===== src/rtl/ntt_bfu.sv =====
// ============================================================================
// ntt_bfu : streaming CT/GS radix-2 butterfly around a pipelined Montgomery mul
// Revision : 1.0
// ============================================================================
`default_nettype none

package ntt_pkg;
  localparam int unsigned DATA_WIDTH = 12;
  localparam int unsigned Q          = 3329;
endpackage

// Radix-2 interleaved Montgomery multiplier: p = a*b*2^-DATA_WIDTH mod Q, p in 0..2Q-1.
// One register per bit of a plus an input and an output register.
module mo_mul
  import ntt_pkg::*;
(
  input  logic                  clk,
  input  logic [DATA_WIDTH-1:0] a,
  input  logic [DATA_WIDTH-1:0] b,
  output logic [DATA_WIDTH:0]   p
);
  localparam int unsigned TW = DATA_WIDTH + 2;

  logic [DATA_WIDTH-1:0] a_q [DATA_WIDTH];
  logic [DATA_WIDTH-1:0] b_q [DATA_WIDTH];
  logic [TW-1:0]         t_q [DATA_WIDTH+1];
  logic [DATA_WIDTH:0]   p_q;

  always_ff @(posedge clk) begin
    a_q[0] <= a;
    b_q[0] <= b;
    t_q[0] <= '0;
  end

  // t stays below 2Q, so t + b + Q never exceeds TW bits
  for (genvar k = 0; k < DATA_WIDTH; k++) begin : g_step
    logic [TW-1:0] sum, odd;
    always_comb begin
      sum = t_q[k] + (a_q[k][0] ? TW'(b_q[k]) : '0);
      odd = sum + (sum[0] ? TW'(Q) : '0);
    end
    always_ff @(posedge clk) begin
      t_q[k+1] <= odd >> 1;
    end
    if (k < DATA_WIDTH - 1) begin : g_fwd
      always_ff @(posedge clk) begin
        a_q[k+1] <= a_q[k] >> 1;
        b_q[k+1] <= b_q[k];
      end
    end
  end

  always_ff @(posedge clk) begin
    p_q <= t_q[DATA_WIDTH][DATA_WIDTH:0];
  end

  assign p = p_q;
endmodule

module ntt_bfu
  import ntt_pkg::*;
#(
  parameter int unsigned MUL_LAT = DATA_WIDTH + 2
) (
  input  logic                  clk,
  input  logic                  rst,
  input  logic                  in_valid,
  input  logic                  in_mode,
  input  logic [DATA_WIDTH-1:0] in_a,
  input  logic [DATA_WIDTH-1:0] in_b,
  input  logic [DATA_WIDTH-1:0] in_w,
  output logic                  out_valid,
  output logic [DATA_WIDTH-1:0] out_a,
  output logic [DATA_WIDTH-1:0] out_b,
  output logic                  busy
);
  localparam logic [DATA_WIDTH:0]   QX = (DATA_WIDTH+1)'(Q);
  localparam logic [DATA_WIDTH-1:0] QW = DATA_WIDTH'(Q);

  logic [DATA_WIDTH:0]   sum, dif, prod, fsum, fdif;
  logic [DATA_WIDTH-1:0] x_d, m_d, pn, x_f, oa_d, ob_d;
  logic [DATA_WIDTH-1:0] x_p_q, m_p_q, w_p_q, out_a_q, out_b_q;
  logic [DATA_WIDTH-1:0] x_sr_q [MUL_LAT];
  logic [MUL_LAT-1:0]    vld_sr_q, mode_sr_q;
  logic                  vld_p_q, mode_p_q, out_valid_q;

  always_comb begin
    sum = {1'b0, in_a} + {1'b0, in_b};
    dif = {1'b0, in_a} - {1'b0, in_b};
    x_d = in_a;
    m_d = in_b;
    if (in_mode) begin
      x_d = (sum >= QX) ? DATA_WIDTH'(sum - QX) : sum[DATA_WIDTH-1:0];
      m_d = dif[DATA_WIDTH] ? DATA_WIDTH'(dif + QX) : dif[DATA_WIDTH-1:0];
    end
  end

  // m_op is always < Q, so it takes port a of the multiplier
  mo_mul u_mul (
    .clk (clk),
    .a   (m_p_q),
    .b   (w_p_q),
    .p   (prod)
  );

  always_comb begin
    pn   = (prod >= QX) ? DATA_WIDTH'(prod - QX) : prod[DATA_WIDTH-1:0];
    x_f  = x_sr_q[MUL_LAT-1];
    fsum = {1'b0, x_f} + {1'b0, pn};
    fdif = {1'b0, x_f} - {1'b0, pn};
    oa_d = x_f;
    ob_d = pn;
    if (!mode_sr_q[MUL_LAT-1]) begin
      oa_d = (fsum >= QX) ? DATA_WIDTH'(fsum - QX) : fsum[DATA_WIDTH-1:0];
      ob_d = fdif[DATA_WIDTH] ? DATA_WIDTH'(fdif + QX) : fdif[DATA_WIDTH-1:0];
    end
  end

  always_ff @(posedge clk) begin
    if (rst) begin
      vld_p_q     <= 1'b0;
      mode_p_q    <= 1'b0;
      vld_sr_q    <= '0;
      mode_sr_q   <= '0;
      out_valid_q <= 1'b0;
      out_a_q     <= '0;
      out_b_q     <= '0;
    end else begin
      vld_p_q     <= in_valid;
      mode_p_q    <= in_mode;
      vld_sr_q    <= {vld_sr_q[MUL_LAT-2:0], vld_p_q};
      mode_sr_q   <= {mode_sr_q[MUL_LAT-2:0], mode_p_q};
      out_valid_q <= vld_sr_q[MUL_LAT-1];
      if (vld_sr_q[MUL_LAT-1]) begin
        out_a_q <= oa_d;
        out_b_q <= ob_d;
      end
    end
  end

  always_ff @(posedge clk) begin
    x_p_q     <= x_d;
    m_p_q     <= m_d;
    w_p_q     <= in_w;
    x_sr_q[0] <= x_p_q;
    for (int unsigned i = 1; i < MUL_LAT; i++) begin
      x_sr_q[i] <= x_sr_q[i-1];
    end
  end

  assign out_valid = out_valid_q;
  assign out_a     = out_a_q;
  assign out_b     = out_b_q;
  assign busy      = vld_p_q | (|vld_sr_q) | out_valid_q;

  a_in_range: assert property (@(posedge clk) disable iff (rst)
    in_valid |-> (in_a < QW && in_b < QW && in_w < QW));
endmodule

`default_nettype wire

===== config.mk =====
export PLATFORM = asap7
export DESIGN_NAME = ntt_bfu
export DESIGN_NICKNAME = d
export VERILOG_FILES = /design/src/rtl/ntt_bfu.sv
export SDC_FILE = /design/constraint.sdc
export NUM_CORES = 1
export LEC_CHECK = 0
export BUFFER_PORTS_ARGS = -buffer_cell BUFx2_ASAP7_75t_R
export CORE_ASPECT_RATIO = 1.1
export CORE_MARGIN = 3
export CORE_UTILIZATION = 52
export CORNER = BC
export CTS_CLUSTER_DIAMETER = 40
export DETAILED_ROUTE_END_ITERATION = 6
export GPL_TIMING_DRIVEN = 0
export MAX_ROUTING_LAYER = M5
export PLACE_DENSITY = 0.73
export SYNTH_ARGS = -nofsm -noshare
export SYNTH_HDL_FRONTEND = slang
export SYNTH_SLANG_ARGS = --single-unit
export TNS_END_PERCENT = 1

===== constraint.sdc =====
# times in ps, capacitances in fF
create_clock -name clk -period 585 [get_ports clk]
set_input_delay 58.5 -clock clk [delete_from_list [all_inputs] [get_ports clk]]
set_output_delay 58.5 -clock clk [all_outputs]
set_load 0.5 [all_outputs]

==> results.py <==
metrics = {
    "critical_path": {
        "endpoint_kind": "register",
        "crit_type": "register to register",
        "cp_slowest_stage_delay_ps": 49,
        "required_ps": 654,
        "critPathSlowestCell": "DFFHQNx1",
        "crit_fanout": 5,
        "rr_worst_depth": 26,
        "startpoint_type": "register",
        "cp_data_arrival_time_ps": 631,
        "cp_common_cell": "OA21x2",
    },
    "die": {
        "core_um2": 779,
        "die_h_um": 35.5,
        "dieArea_um2": 1160,
        "row_count": 108,
        "ios": 66,
        "fp.dieW_um": 32.8,
        "start_util_pct": 52.7,
    },
    "finish": {
        "seq_area_um2": 189,
        "syn_to_final_growth_pct": 7.56,
        "final_cell_mix": "DFFHQNx1, INVx1, XNOR2x2",
        "postLayoutCoreUtil_pct": 56.7,
        "final_cell_area_um2": 442,
        "insertedDiodeCount": 0,
        "multi_input_area_um2": 187,
        "drive_gt1_share_pct": 31.5,
        "nets": 3202,
        "nFillCells": 3493,
        "layout.cells.most_common": "DFFHQNx1",
    },
    "synth": {
        "syn-num-nets": 3057,
        "synth_ff_type": "DFFHQNx1",
        "ys_seq_area_share_pct": 46.1,
        "syn_area_um2": 411,
        "synthCells": 2911,
        "ys_types": 50,
        "yosysWarnings": 2,
        "ys_ff_latch": 649,
        "synthArstFlopShare_pct": 0,
        "syn_area_per_cell_um2": 0.141,
    },
    "timing": {
        "setup_violations": 0,
        "period_needed_ps": 562,
        "relSlewSlack_pct": 72.1,
        "fin_skew_ps": 9.81,
        "hold_violations": 0,
        "fmax_mhz": 1780,
        "finalCritPeriodShare_pct": 96.1,
        "hold_slack_ps": 7.37,
        "fin_tns_setup_ps": 0,
        "slew_violations": 0,
        "worst_pin_slew_ps": 89.2,
    },
    "placed_design": {
        "place.port_buffers": 62,
        "gp_congestion": 0.636,
        "place_area_um2": 423,
        "dpl.hpwl_um": 4560,
    },
    "pwr": {
        "vdd_ir_drop_max_mv": 9.34,
        "leakagePower_nw": 277,
        "p_per_area_nw_per_um2": 18500,
    },
    "outcome": {
        "status": "finished, final reports clean",
    },
    "global_routing": {
        "grt_overflow": 0,
        "grt_first_pass_wirelength_um": 9210,
        "track_usage_pct": 7.40,
        "grt_max_degree": 29,
        "grt_pass1_vias": 20800,
    },
    "detailed_routing": {
        "wirelength_m2_um": 1800,
        "dr.first_iter.drc_count": 481,
        "drtAntennaViolNets": 0,
        "wirelength_um": 5570,
        "wl_m3_um": 3290,
        "vias_per_cell": 6.33,
        "vias": 21200,
        "detail_route.wl_per_cell_um": 1.66,
        "drc": 0,
        "routed-wl-m4_um": 313,
        "firstDrtPassIters": 5,
    },
    "clock_tree": {
        "cts.sinks": 649,
        "cts_tree": "done",
        "clkTransAtPathRegs_ps": 16,
        "cts_buffers": 31,
        "clock_latency_ps": 80,
        "htree_levels": 1,
        "clockBufferDepth": 3,
        "cts_root_buffer": "BUFx8",
    },
    "hold_path": {
        "hp-class": "primary input to register",
        "hold_path_depth": 3,
    },
    "run": {
        "maxCapViolations": 0,
    },
}
==> worst max-delay path: cells and delay by family, from the launching register on <==
kind                     cells  cell delay (ps)
buffers and inverters        4               60
AO/OA/AOI/OAI               13              239
AND/OR/NAND/NOR              3               57
flip-flops                   1               49
adder cells (fa/ha/maj)      6              145
==> logic make-up (layout without fill, tap and decap cells) <==
kind of cell	after synthesis	in the layout	synth area share [%]
AOI/OAI and AO/OA	461	461	13.0
xor gates and xnor gates	307	307	12.0
adders and majority gates	156	156	6.87
buffers and inverters	719	888	8.27
DFF	649	649	46.1
and+or+nand+nor	619	619	13.7
==> Yosys cell counts (3+ instances only) <==
library cell	n	area, µm²
AO22x1	14	1.84
BUFx3	7	0.612
AND4x1	15	1.53
OR4x1	13	1.33
AO211x2	9	2.10
BUFx2	59	4.30
AO21x1	145	12.7
XNOR2x2	212	34.0
OA31x2	11	2.41
FAx1	106	21.6
DFFHQNx1	649	189
INVx1	648	28.3
AND5x1	8	0.933
OA211x2	39	4.55
OR3x1	64	5.60
OR5x1	6	0.700
AOI22x1	4	0.583
NAND3x1	12	1.92
AO31x2	4	0.933
XNOR2x1	3	0.525
AND3x1	67	5.86
NOR2x1	165	14.4
XOR2x2	91	14.6
OA21x2	98	10.0
BUFx6f	4	0.583
MAJx2	50	6.56
OAI22x1	6	0.875
AOI21x1	35	4.08
OAI21x1	26	3.03
OA22x2	9	1.31
AOI211x1	12	2.10
AND2x2	78	6.82
AO221x1	27	3.94
AO32x1	12	1.40
OR2x2	114	9.97
NAND2x1	69	6.04
==> layer usage <==
layer / global-route usage, % / share of wire (%) / vias to the layer above
M1: - / - / 9072
M2: 10.2 / 32 / 11500
M3: 14.4 / 59 / 556
M4: 1.30 / 5.6 / 101
M5: 1.06 / 2.8 / 0
M6: - / 0 / 0
M7: - / 0 / -
==> where the power goes <==
part | leakage, nW | total, W | switching (W) | internal, W
clock | 14.0 | 0.00122 | 0.000575 | 0.000649
combinational | 164 | 0.00432 | 0.00201 | 0.00232
sequential | 99.4 | 0.00261 | 0.000256 | 0.00235
==> path summary, 6_finish.rpt <==
kind	start	end	slack, ps
min reg2reg	u_mul.a_q[1][17]$_DFF_P_	u_mul.a_q[1][28]$_DFF_P_	21
min	in_b[9]	m_p_q[9]$_DFF_P_	7
max reg2reg	u_mul.b_q[2][12]$_DFF_P_	u_mul.t_q[10][11]$_DFF_P_	23
max	u_mul.b_q[2][12]$_DFF_P_	u_mul.t_q[10][11]$_DFF_P_	23
==> timing repair <==
action,4_1_cts,5_1_grt
hold buffers,46,2
setup endpoints to repair,0,1
gates resized for setup,0,2
endpoints found under the hold margin,24,2
setup buffers,0,2
==> per-stage QoR <==
stage / instances / total power [W] / setup WS, ps
floorplan: 2911 / 0.00661 / 33.0
detailed placement: 3244 / 0.00697 / 7.20
global route: 3351 / 0.00841 / -0.0588
global placement: 3244 / 0.00690 / 10.5
CTS: 3347 / 0.00817 / 7.12
finish: 3351 / 0.00815 / 22.9
==> registers in the layout (all words and copies together) (netlist names) <==
register / cells
x_p_q: 12
m_p_q: 12
mode_p_q: 1
vld_sr_q: 14
u_mul.p: 13
out_valid: 1
u_mul.t_q: 155
out_b: 12
mode_sr_q: 14
w_p_q: 12
x_sr_q: 168
u_mul.a_q: 78
u_mul.b_q: 144
out_a: 12
vld_p_q: 1
==> cell type report <==
cell class,count,share of cell area (%)
sequential,649,42.9
multi-input combinational,1543,42.4
inverter,648,6.42
clock buffer,43,2.90
timing repair buffer,112,1.86
tap,271,1.79
buffer,71,1.28
clock inverter,14,0.475
(Power assumes the default switching activity.)
